--- config.mk ---
export PLATFORM = asap7
export DESIGN_NAME = pipe_hazard_ctrl_flat
export DESIGN_NICKNAME = d
export VERILOG_FILES = /design/src/rtl/pipe_hazard_ctrl_if.sv /design/src/rtl/pipe_hazard_ctrl.sv /design/src/flat_wrapper.sv
export SDC_FILE = /design/constraint.sdc
export NUM_CORES = 1
export LEC_CHECK = 0
export BUFFER_PORTS_ARGS = -buffer_cell BUFx2_ASAP7_75t_R
export CAP_MARGIN = 20
export CORE_MARGIN = 1
export CORE_UTILIZATION = 52
export CORNER = BC
export DETAILED_ROUTE_END_ITERATION = 7
export PLACE_DENSITY = 0.84
export SLEW_MARGIN = 20
export SYNTH_ARGS = -nofsm -noshare
export SYNTH_HDL_FRONTEND = slang
export SYNTH_SLANG_ARGS = --single-unit
--- constraint.sdc ---
# times in ps, capacitances in fF
create_clock -name clk -period 370 [get_ports clk]
set_input_delay 37 -clock clk [delete_from_list [all_inputs] [get_ports clk]]
set_output_delay 37 -clock clk [all_outputs]
set_load 10 [all_outputs]
--- src/rtl/pipe_hazard_ctrl_if.sv ---
// Handshake bundle between decode/EX/MEM control and the hazard sequencer.
// master = pipeline side driving hazard inputs, slave = the sequencer itself.
interface pipe_hazard_ctrl_if;
  logic [4:0] id_rs;
  logic [4:0] id_rt;
  logic       id_uses_rs;
  logic       id_uses_rt;
  logic [1:0] id_md_op;
  logic       id_reads_hl;
  logic [4:0] ex_rw;
  logic       ex_regWr;
  logic [1:0] ex_memtoreg;
  logic       mem_exc;
  logic       mem_eret;
  logic       pc_stall;
  logic       ifid_stall;
  logic       ifid_flush;
  logic       idex_flush;
  logic       exmem_flush;
  logic [1:0] cp0bubble;
  logic       md_start;
  logic       md_busy;
  logic       pc_redirect;

  modport master (
    output id_rs, id_rt, id_uses_rs, id_uses_rt, id_md_op, id_reads_hl,
           ex_rw, ex_regWr, ex_memtoreg, mem_exc, mem_eret,
    input  pc_stall, ifid_stall, ifid_flush, idex_flush, exmem_flush,
           cp0bubble, md_start, md_busy, pc_redirect
  );

  modport slave (
    input  id_rs, id_rt, id_uses_rs, id_uses_rt, id_md_op, id_reads_hl,
           ex_rw, ex_regWr, ex_memtoreg, mem_exc, mem_eret,
    output pc_stall, ifid_stall, ifid_flush, idex_flush, exmem_flush,
           cp0bubble, md_start, md_busy, pc_redirect
  );
endinterface

--- src/rtl/pipe_hazard_ctrl.sv ---
// Stall/flush sequencer: load-use and HI/LO hazards, mult/div serialisation,
// CP0 exception/eret flush with a one-cycle FLUSH state and PC redirect pulse.
module pipe_hazard_ctrl #(
  parameter int MULT_CYCLES = 4,
  parameter int DIV_CYCLES  = 32,
  parameter int CNT_W       = 6
) (
  input logic             clk,
  input logic             rst_n,
  pipe_hazard_ctrl_if.slave bus
);

  typedef enum logic [1:0] {RUN, MD_WAIT, FLUSH} state_t;

  state_t           state;
  state_t           state_nxt;
  logic [CNT_W-1:0] cnt;
  logic             busy_q;
  logic             start_q;
  logic             redir_q;
  logic [1:0]       cpb_q;

  logic exc_any;
  logic lu;
  logic hl;
  logic stall;
  logic start_ok;
  logic cnt_zero;

  assign exc_any  = bus.mem_exc | bus.mem_eret;
  assign cnt_zero = (cnt == '0);
  assign lu = (state != FLUSH) & bus.ex_regWr & (bus.ex_memtoreg == 2'd1) &
              (bus.ex_rw != 5'd0) &
              ((bus.id_uses_rs & (bus.id_rs == bus.ex_rw)) |
               (bus.id_uses_rt & (bus.id_rt == bus.ex_rw)));
  assign hl = busy_q & (bus.id_reads_hl | (bus.id_md_op != 2'b00));
  // A flush in progress outranks any stall so the redirect is never held off.
  assign stall    = (lu | hl) & ~exc_any & (state != FLUSH);
  assign start_ok = (state == RUN) & ((bus.id_md_op == 2'b01) | (bus.id_md_op == 2'b10)) &
                    ~stall & ~exc_any;

  always_ff @(posedge clk) begin
    if (!rst_n) state <= RUN;
    else        state <= state_nxt;
  end

  always_comb begin
    state_nxt = state;
    if (exc_any) begin
      state_nxt = FLUSH;
    end else begin
      case (state)
        RUN:     if (start_ok) state_nxt = MD_WAIT;
        MD_WAIT: if (cnt_zero) state_nxt = RUN;
        FLUSH:   state_nxt = (busy_q & ~cnt_zero) ? MD_WAIT : RUN;
        default: state_nxt = RUN;
      endcase
    end
  end

  // The busy counter runs independently of the FSM so a flush never aborts it.
  always_ff @(posedge clk) begin
    if (!rst_n) begin
      cnt     <= '0;
      busy_q  <= 1'b0;
      start_q <= 1'b0;
      redir_q <= 1'b0;
      cpb_q   <= 2'd0;
    end else begin
      start_q <= start_ok;
      redir_q <= exc_any;
      cpb_q   <= bus.mem_exc ? 2'd2 : (bus.mem_eret ? 2'd1 : 2'd0);
      if (start_ok) begin
        busy_q <= 1'b1;
        cnt    <= (bus.id_md_op == 2'b01) ? CNT_W'(MULT_CYCLES - 1) : CNT_W'(DIV_CYCLES - 1);
      end else if (busy_q) begin
        if (cnt_zero) busy_q <= 1'b0;
        else          cnt    <= cnt - 1'b1;
      end
    end
  end

  logic       o_pc_stall, o_ifid_stall, o_ifid_flush, o_idex_flush, o_exmem_flush;
  logic       o_md_start, o_md_busy, o_pc_redirect;
  logic [1:0] o_cp0bubble;
  logic       flush_all;

  always_comb begin
    flush_all     = exc_any | (state == FLUSH);
    o_pc_stall    = 1'b0;
    o_ifid_stall  = 1'b0;
    o_ifid_flush  = 1'b0;
    o_idex_flush  = 1'b0;
    o_exmem_flush = 1'b0;
    o_cp0bubble   = 2'd0;
    o_md_start    = 1'b0;
    o_md_busy     = 1'b0;
    o_pc_redirect = 1'b0;
    if (rst_n) begin
      o_pc_stall    = stall;
      o_ifid_stall  = stall;
      o_ifid_flush  = flush_all;
      o_idex_flush  = flush_all | stall;
      o_exmem_flush = flush_all;
      o_cp0bubble   = cpb_q;
      o_md_start    = start_q;
      o_md_busy     = busy_q;
      o_pc_redirect = redir_q;
    end
  end

  assign bus.pc_stall    = o_pc_stall;
  assign bus.ifid_stall  = o_ifid_stall;
  assign bus.ifid_flush  = o_ifid_flush;
  assign bus.idex_flush  = o_idex_flush;
  assign bus.exmem_flush = o_exmem_flush;
  assign bus.cp0bubble   = o_cp0bubble;
  assign bus.md_start    = o_md_start;
  assign bus.md_busy     = o_md_busy;
  assign bus.pc_redirect = o_pc_redirect;

endmodule

--- src/flat_wrapper.sv ---
// flat-port wrapper written by rule: the top's interface ports become plain ports
module pipe_hazard_ctrl_flat 
#(
  parameter int MULT_CYCLES = 4,
  parameter int DIV_CYCLES  = 32,
  parameter int CNT_W       = 6
)
  (clk, rst_n, bus_id_rs, bus_id_rt, bus_id_uses_rs, bus_id_uses_rt, bus_id_md_op, bus_id_reads_hl, bus_ex_rw, bus_ex_regWr, bus_ex_memtoreg, bus_mem_exc, bus_mem_eret, bus_pc_stall, bus_ifid_stall, bus_ifid_flush, bus_idex_flush, bus_exmem_flush, bus_cp0bubble, bus_md_start, bus_md_busy, bus_pc_redirect);
  pipe_hazard_ctrl_if bus_i ();
  input logic clk;
  input logic rst_n;
  input wire logic [$bits(bus_i.id_rs)-1:0] bus_id_rs;
  input wire logic [$bits(bus_i.id_rt)-1:0] bus_id_rt;
  input wire logic [$bits(bus_i.id_uses_rs)-1:0] bus_id_uses_rs;
  input wire logic [$bits(bus_i.id_uses_rt)-1:0] bus_id_uses_rt;
  input wire logic [$bits(bus_i.id_md_op)-1:0] bus_id_md_op;
  input wire logic [$bits(bus_i.id_reads_hl)-1:0] bus_id_reads_hl;
  input wire logic [$bits(bus_i.ex_rw)-1:0] bus_ex_rw;
  input wire logic [$bits(bus_i.ex_regWr)-1:0] bus_ex_regWr;
  input wire logic [$bits(bus_i.ex_memtoreg)-1:0] bus_ex_memtoreg;
  input wire logic [$bits(bus_i.mem_exc)-1:0] bus_mem_exc;
  input wire logic [$bits(bus_i.mem_eret)-1:0] bus_mem_eret;
  output wire logic [$bits(bus_i.pc_stall)-1:0] bus_pc_stall;
  output wire logic [$bits(bus_i.ifid_stall)-1:0] bus_ifid_stall;
  output wire logic [$bits(bus_i.ifid_flush)-1:0] bus_ifid_flush;
  output wire logic [$bits(bus_i.idex_flush)-1:0] bus_idex_flush;
  output wire logic [$bits(bus_i.exmem_flush)-1:0] bus_exmem_flush;
  output wire logic [$bits(bus_i.cp0bubble)-1:0] bus_cp0bubble;
  output wire logic [$bits(bus_i.md_start)-1:0] bus_md_start;
  output wire logic [$bits(bus_i.md_busy)-1:0] bus_md_busy;
  output wire logic [$bits(bus_i.pc_redirect)-1:0] bus_pc_redirect;
  assign bus_i.id_rs = bus_id_rs;
  assign bus_i.id_rt = bus_id_rt;
  assign bus_i.id_uses_rs = bus_id_uses_rs;
  assign bus_i.id_uses_rt = bus_id_uses_rt;
  assign bus_i.id_md_op = bus_id_md_op;
  assign bus_i.id_reads_hl = bus_id_reads_hl;
  assign bus_i.ex_rw = bus_ex_rw;
  assign bus_i.ex_regWr = bus_ex_regWr;
  assign bus_i.ex_memtoreg = bus_ex_memtoreg;
  assign bus_i.mem_exc = bus_mem_exc;
  assign bus_i.mem_eret = bus_mem_eret;
  assign bus_pc_stall = bus_i.pc_stall;
  assign bus_ifid_stall = bus_i.ifid_stall;
  assign bus_ifid_flush = bus_i.ifid_flush;
  assign bus_idex_flush = bus_i.idex_flush;
  assign bus_exmem_flush = bus_i.exmem_flush;
  assign bus_cp0bubble = bus_i.cp0bubble;
  assign bus_md_start = bus_i.md_start;
  assign bus_md_busy = bus_i.md_busy;
  assign bus_pc_redirect = bus_i.pc_redirect;
  pipe_hazard_ctrl #(.MULT_CYCLES(MULT_CYCLES), .DIV_CYCLES(DIV_CYCLES), .CNT_W(CNT_W)) u_core (.clk(clk), .rst_n(rst_n), .bus(bus_i));
endmodule
# Word level (Yosys, flattened, before mapping)
# Index checks and enable logic that the tools add are counted.
[totals]
regBits = 13
inputBits = 27
out_inout_bits = 10
word_cells = 77
[op_classes]
addsub = 1
n_eq_ne = 13
muxes = 21
n_bitwise = 24
n_reduce_logical = 10
[op_table]
columns = ["cell", "count"]
rows = [
  ["$mux W6", 3],
  ["$and A1 B1 Y1", 13],
  ["$mux W1", 11],
  ["$eq A5 B5 Y1", 2],
  ["$mux W2", 5],
  ["$or A1 B1 Y1", 7],
  ["$eq A2 B1 Y1 const B", 3],
  ["$logic_not A6 Y1", 1],
  ["$ne A2 B1 Y1 const B", 3],
  ["$ne A3 B1 Y1 const B", 2],
  ["$pmux W2 S3", 1],
  ["$reduce_and A2 Y1", 3],
  ["$sub A6 B1 Y6 const B", 1],
  ["$mux W5", 1],
  ["$reduce_bool A5 Y1", 1],
  ["$eq A2 B2 Y1 const B", 2],
  ["$not A1 Y1", 4],
  ["$reduce_bool A2 Y1", 2],
  ["$reduce_or A2 Y1", 2],
  ["$logic_not A2 Y1", 1],
  ["$ne A2 B2 Y1 const B", 1],
]

# Logic depth before layout (Yosys ltp)
# Gate-level depths: netlist of run 1.
[depth]
depth_word = 14
depth_mapped = 6
mapped_depth_nobuf = 6

# Worst setup path after synthesis of run 1
# Ideal clock, no wire load.
[synth_path]
kind = "in2out"
startpoint = "input port bus_ex_rw[1]"
endpoint = "output port bus_idex_flush"
t_arrival_ps = 196.9
required_ps = 333.0
setup_slack_ps = 136.1
stages = 6
path_buffers = 0
cell_sequence = "XNOR2x2 AND4x1 AO32x1 AO32x2 AND4x2 OR2x2"
[synth_via]
elab_chain_cells = 9
word_cells_on_any_way = 13
[synth_lines]
columns = ["element", "line_no", "source"]
rows = [
  ["from (decl)", "flat_wrapper.sv:18", "input wire logic [$bits(bus_i.ex_rw)-1:0] bus_ex_rw;"],
  ["$eq A5 B5 Y1 (on tied branches)", "pipe_hazard_ctrl.sv:34, pipe_hazard_ctrl.sv:35", ""],
  ["$and A1 B1 Y1 (on tied branches)", "pipe_hazard_ctrl.sv:34, pipe_hazard_ctrl.sv:35", ""],
  ["$or A1 B1 Y1", "pipe_hazard_ctrl.sv:34", "((bus.id_uses_rs & (bus.id_rs == bus.ex_rw)) |"],
  ["$and A1 B1 Y1 (*)", "pipe_hazard_ctrl.sv:33", "(bus.ex_rw != 5'd0) &"],
  ["$or A1 B1 Y1 (*)", "pipe_hazard_ctrl.sv:38", "assign stall = (lu | hl) & ~exc_any & (state != FLUSH);"],
  ["$and A1 B1 Y1 (*) (2 in a row)", "pipe_hazard_ctrl.sv:38", ""],
  ["$or A1 B1 Y1 (*)", "pipe_hazard_ctrl.sv:103", "o_idex_flush = flush_all | stall;"],
  ["$mux W1 (*)", "pipe_hazard_ctrl.sv:99", "if (rst_n) begin"],
  ["to (decl)", "flat_wrapper.sv:26", "output wire logic [$bits(bus_i.idex_flush)-1:0] bus_idex_flush;"],
]
# Every way passes the cells marked *; elsewhere a longest branch is shown, timed or not.

# Worst setup path in the final report of run 1
[layout_path]
startpoint = "register u_core.state[1]"
endpoint = "output port bus_idex_flush"
[layout_via]
elab_chain_cells = 10
word_cells_on_any_way = 12
[layout_lines]
columns = ["element", "line_no", "source"]
rows = [
  ["from (decl)", "pipe_hazard_ctrl.sv:15", "state_t state;"],
  ["from (signal assigned)", "pipe_hazard_ctrl.sv:44", "else state <= state_nxt;"],
  ["$ne A2 B2 Y1", "pipe_hazard_ctrl.sv:32, pipe_hazard_ctrl.sv:38", ""],
  ["$and A1 B1 Y1 (3 in a row)", "pipe_hazard_ctrl.sv:32", "assign lu = (state != FLUSH) & bus.ex_regWr & (bus.ex_memtoreg == 2'd1) &"],
  ["$and A1 B1 Y1", "pipe_hazard_ctrl.sv:33", ""],
  ["$or A1 B1 Y1", "pipe_hazard_ctrl.sv:38", ""],
  ["$and A1 B1 Y1 (2 in a row)", "pipe_hazard_ctrl.sv:38", ""],
  ["$or A1 B1 Y1 (*)", "pipe_hazard_ctrl.sv:103", ""],
  ["$mux W1 (*)", "pipe_hazard_ctrl.sv:99", ""],
]
# Marked as above.

==> flow_summary.yaml, run 1 <==
synthesis:
  synth_area_um2: 11.8
  avgSynthCellArea_um2: 0.131
  syn_nets: 117
  synthCells: 90
  synth_cell_type_count: 23
  ys_warn_count: 1
  ys_seq_area_share_pct: 32.1
  ys_ff_latch: 13
sta:
  rsz0062_at_grt: "no"
  tns_ps: 0
  finalSetupViolCount: 0
  tightest_slew_ps: 60.8
  fmax_mhz: 3910
  hold_viol_final: 0
  skew_ps: 1.58
  setup_ws_ps: 114
  fin_crit_ps: 256
  post-route-period-util_pct: 69.1
  drv_slew: 0
  max_slew_margin_pct: 81.0
routing:
  drt_wl_total_um: 238
  firstDrtPassIters: 3
  drc: 0
  vias_per_cell: 5.50
  ant_nets: 0
  dr_total_vias: 886
  wl_per_cell_um: 1.48
  drt_iter0_drc: 43
die:
  die_h_um: 6.76
  core_area_um2: 21.6
  num_rows: 17
  ios: 37
  die_w_um: 6.76
  initial_core_util_pct: 54.7
  die-area_um2: 45.7
power_and_ir_drop:
  pwr_density_cell_nw_per_um2: 8560
  ir_drop_mv: 3.16
  power.leakage_nw: 9.88
cells_and_area:
  antenna_cells: 0
  regArea_um2: 3.79
  nNetsFinal: 155
  fin_cells: 161
  multi_input_area_um2: 7.39
  area_delta_synth_final_pct: 31.3
  fillers: 115
  drive_above_1_share_pct: 53.5
placed_design:
  gp_congestion: 0.551
  dpl.cell_count: 157
  dp_hpwl_um: 208
  io_buffers: 36
  pre_cts_slack_ps: 126
clock_network:
  ctsResizeCount: 0
  clockBufferDepth: 2
  cts-root-buf: "BUFx2"
  path_clk_slew_ps: 17
  clock_sinks: 13
  post-cts-setup-buffer-count: 0
  hold_buffers: 0
  cts_tree: "done"
  clock_latency_ps: 30
  numCtsBuffers: 3
  cts-htree-levels: 1
global_route:
  grt_pass1_vias: 909
  grt_max_degree: 12
  grt_pass1_wl_um: 391
  track_usage_pct: 7.09
  grt_overflow: 0
setup_path:
  worstSetupPathType: "flop to primary output"
  arrival_ps: 219
  slowest_stage: "DFFHQNx1"
  endpoint_kind: "primary output"
  crit_buf_inv: 2
  worstPathCellList: "INVx1 -> NAND2x1 -> AND4x1 -> AO32x2 -> AND4x2 -> OR2x2 -> BUFx2"
  crit_fanout: 4
  slowest_delay_ps: 37
  worstSetupStartpointType: "flop"
  crit_family: "simple AND/OR/NAND/NOR gates"
  worst_ep_required_time_ps: 333
job:
  max_cap_violations: 0
status:
  status: "finished, final reports clean"
worst_hold_path:
  hp-class: "primary input to flop"
per-layer routing:
metal / global-route usage [%] / routed length [um]
M2: 11.8 / 71
M3: 14.4 / 116
M4: 5.29 / 34
M5: 3.45 / 15
M6: 0 / 0
M7: 0 / 0
cell type report:
type | count | share of cell area [%]
multi-input combinational | 65 | 47.7
tap | 34 | 6.40
clock buffer | 4 | 1.88
timing repair buffer | 36 | 16.9
inverter | 9 | 2.54
sequential | 13 | 24.5
logic make-up (layout without fill, tap and decap cells):
kind of cell	after synthesis	count (layout)	share of synthesized area, %
AOI/OAI and AO/OA	17	17	16.1
xor gates and xnor gates	13	13	18.2
buffers and inverters	12	49	5.19
DFF	13	13	32.1
and+or+nand+nor	35	35	28.4
cell usage after synthesis:
master | instances | area share, %
AND2x2 | 5 | 3.7
DFFHQNx1 | 13 | 32
NOR2x1 | 9 | 6.7
NOR2x2 | 1 | 1.2
AND3x1 | 3 | 2.2
OA211x2 | 1 | 0.99
OR5x1 | 2 | 2.0
NAND2x1 | 3 | 2.2
BUFx2 | 3 | 1.9
AOI21x1 | 2 | 2.0
AND4x1 | 5 | 4.3
NAND3x1 | 1 | 1.4
XNOR2x1 | 4 | 5.9
AO21x1 | 3 | 2.2
INVx1 | 9 | 3.3
OR2x2 | 1 | 0.74
AO32x2 | 1 | 1.1
OA31x2 | 1 | 1.9
XNOR2x2 | 9 | 12
OA21x2 | 8 | 6.9
OR3x1 | 4 | 3.0
AO32x1 | 1 | 0.99
AND4x2 | 1 | 0.99
metrics by stage:
stage | util, % | cell area [um^2] | hold slack (ps) | total power [mW]
finish | 71.8 | 15.5 | 17.2 | 0.132
global route | 71.8 | 15.5 | 16.8 | 0.135
CTS | 71.8 | 15.5 | 17.2 | 0.132
detailed placement | 70.5 | 15.2 | 43.4 | 0.102
global placement | 70.5 | 15.2 | 43.4 | 0.102
floorplan | - | 11.8 | 37.0 | 0.0907
worst paths after layout:
check                                                   from                          to  slack [ps]  cells past startpoint
worst min register to register    u_core.cnt[5]$_SDFFE_PN0P_  u_core.cnt[5]$_SDFFE_PN0P_          45                      2
worst max register to register    u_core.cnt[0]$_SDFFE_PN0P_  u_core.cnt[1]$_SDFFE_PN0P_         175                      6
worst max-delay path            u_core.state[1]$_SDFFE_PN0P_              bus_idex_flush         114                      7
worst min-delay path                            bus_mem_eret  u_core.cpb_q[0]$_SDFF_PP0_          17                      2
cell usage in the layout (no fill, tap or decap), types with 2 or more instances in the layout:
master,instances
OA21x2,8
AND4x1,5
AOI21x1,2
OR3x1,4
AND3x1,3
XNOR2x1,4
INVx1,9
NOR2x1,9
BUFx2,40
AND2x2,5
NAND2x1,3
XNOR2x2,9
DFFHQNx1,13
OR5x1,2
AO21x1,3
registers in the layout (all words and copies together), names as in the netlist:
register        cells
u_core.cnt          6
u_core.cpb_q        2
u_core.start_q      1
u_core.state        2
u_core.redir_q      1
u_core.busy_q       1
power breakdown:
group	switching [mW]	total, mW	internal, mW	leakage [nW]
clock network	0.0175	0.0319	0.0144	0.174
registers	0.00247	0.0586	0.0562	2.11
logic	0.0206	0.0419	0.0214	7.60
No activity file was read; power rests on OpenSTA's default activity.
==> run 2: changes to the inputs <==
Settings changed: CORE_ASPECT_RATIO from default to 0.7, CORE_UTILIZATION 52 to 49, PLACE_DENSITY 0.84 to 0.8.
Clock period 370 ps to 266 ps, I/O delays scaled along.
==> flow_summary.yaml, run 2 (same netlist as run 1, synthesis figures left out) <==
setup_path:
  reg2reg_slack_ps: 74
  reg2reg_to: "u_core.cnt[1]$_SDFFE_PN0P_"
  worst_ep_required_time_ps: 239
  rr_worst_depth: 6
  worstSetupStartpointType: "flop"
  r2r_start: "u_core.cnt[0]$_SDFFE_PN0P_"
  arrival_ps: 220
  worstSetupPathType: "flop to primary output"
  endpoint_kind: "primary output"
  crit_fanout: 4
placed_design:
  dp_hpwl_um: 203
  pre_cts_slack_ps: 42.8
  io_buffers: 36
  gp_congestion: 0.468
cells_and_area:
  area_delta_synth_final_pct: 29.8
  largestRegisters: "u_core.cnt x6, u_core.cpb_q x2, u_core.state x2"
  antenna_cells: 0
  drive_above_1_share_pct: 53.5
  final_core_util_pct: 69.4
  final_common_cell: "BUFx2"
  layout_common_cells: "BUFx2, DFFHQNx1, INVx1, NOR2x1, XNOR2x2"
  nNetsFinal: 155
  largest_register_ffs: 6
  regMostFlops: "u_core.cnt"
routing:
  drc: 0
  dr_wl_m3_um: 93
  wl_per_cell_um: 1.52
  vias_per_cell: 5.93
  drt_iter0_drc: 5
  ant_nets: 0
  drt_wl_total_um: 236
  dr_total_vias: 919
  firstDrtPassIters: 3
  m2_length_um: 89
  m4_length_um: 36
global_route:
  grt_max_degree: 12
  track_usage_pct: 6.67
  grt_overflow: 0
  grt_pass1_wl_um: 386
  grt_pass1_vias: 905
sta:
  rsz0062_at_grt: "no"
  tightest_slew_ps: 62.2
  drv_slew: 0
  setup_ws_ps: 19.2
  hold_viol_final: 0
  fmax_mhz: 4050
  fin_crit_ps: 247
  finalSetupViolCount: 0
  max_slew_margin_pct: 80.6
  skew_ps: 1.86
  post-route-period-util_pct: 92.8
  tns_ps: 0
status:
  status: "finished, final reports clean"
clock_network:
  path_clk_slew_ps: 17
  clock_sinks: 13
  cts_tree: "done"
  hold_buffers: 0
  clockBufferDepth: 2
  post-cts-setup-buffer-count: 0
  numCtsBuffers: 3
  ctsResizeCount: 0
  cts-root-buf: "BUFx2"
  cts-htree-levels: 1
  clock_latency_ps: 31
die:
  num_rows: 14
  ios: 37
  die_h_um: 6.11
  die_w_um: 7.86
  initial_core_util_pct: 53.5
  core_area_um2: 22.0
  die-area_um2: 48.0
worst_hold_path:
  holdPathStages: 2
  min_from: "bus_mem_eret"
  hp-class: "primary input to flop"
  hold_end: "u_core.cpb_q[0]$_SDFF_PP0_"
job:
  max_cap_violations: 0
power_and_ir_drop:
  pwr_density_cell_nw_per_um2: 12000
  ir_drop_mv: 5.60
  power.leakage_nw: 9.88
-- run 2: cell counts in the layout (fill, tap and decap cells not counted) --
Identical to the previous run, type by type.
-- run 2: how the worst max path moves through the flow --
stage                           endpoint                    startpoint  depth (start not counted)
after CTS                 bus_idex_flush  u_core.state[1]$_SDFFE_PN0P_                          7
after detailed placement  bus_idex_flush                  bus_ex_rw[1]                          8
after floorplan           bus_idex_flush  u_core.state[1]$_SDFFE_PN0P_                          6
after global routing      bus_idex_flush  u_core.state[1]$_SDFFE_PN0P_                          7
after global placement    bus_idex_flush                  bus_ex_rw[1]                          8
final                     bus_idex_flush  u_core.state[1]$_SDFFE_PN0P_                          7
-- run 2: per-layer routing --
| layer | global-route usage (%) | vias to the layer above | part of all wire, % |
|---|---|---|---|
| M3 | 10.6 | 70 | 39 |
| M5 | 3.84 | 0 | 7.2 |
| M1 | - | 373 | - |
| M6 | 0 | 0 | 0 |
| M2 | 14.5 | 457 | 38 |
| M4 | 4.36 | 19 | 15 |
| M7 | 0 | - | 0 |
-- run 2: power by group --
part           leakage (nW)  internal (mW)  switching, mW
Combinational          7.60         0.0297         0.0283
Clock                 0.174         0.0200         0.0240
Sequential             2.11         0.0782        0.00343
-- run 2: final cells by class --
class / instances / area [um^2]
clock buffers: 4 / 0.292
well taps: 28 / 0.816
multi-input cells: 65 / 7.39
fillers: 114 / 6.74
flip-flops and latches: 13 / 3.79
repair buffers: 36 / 2.62
inverters: 9 / 0.394
-- run 2: per-stage QoR --
stage | hold WS, ps | area, um^2 | power [mW] | std cells
finish | 7.57 | 15.3 | 0.184 | 155
global route | 5.77 | 15.3 | 0.189 | 155
CTS | 6.82 | 15.3 | 0.185 | 155
detailed placement | 41.6 | 15.0 | 0.142 | 151
global placement | 41.5 | 15.0 | 0.142 | 151
floorplan | 26.6 | 11.8 | 0.126 | 90
-- run 2: critical path, stage by stage, from the launching register on --
cell and delay, ps:
DFFHQNx1 37, INVx1 11, NAND2x1 20, AND4x1 24, AO32x2 26, AND4x2 29
OR2x2 15, BUFx2 25
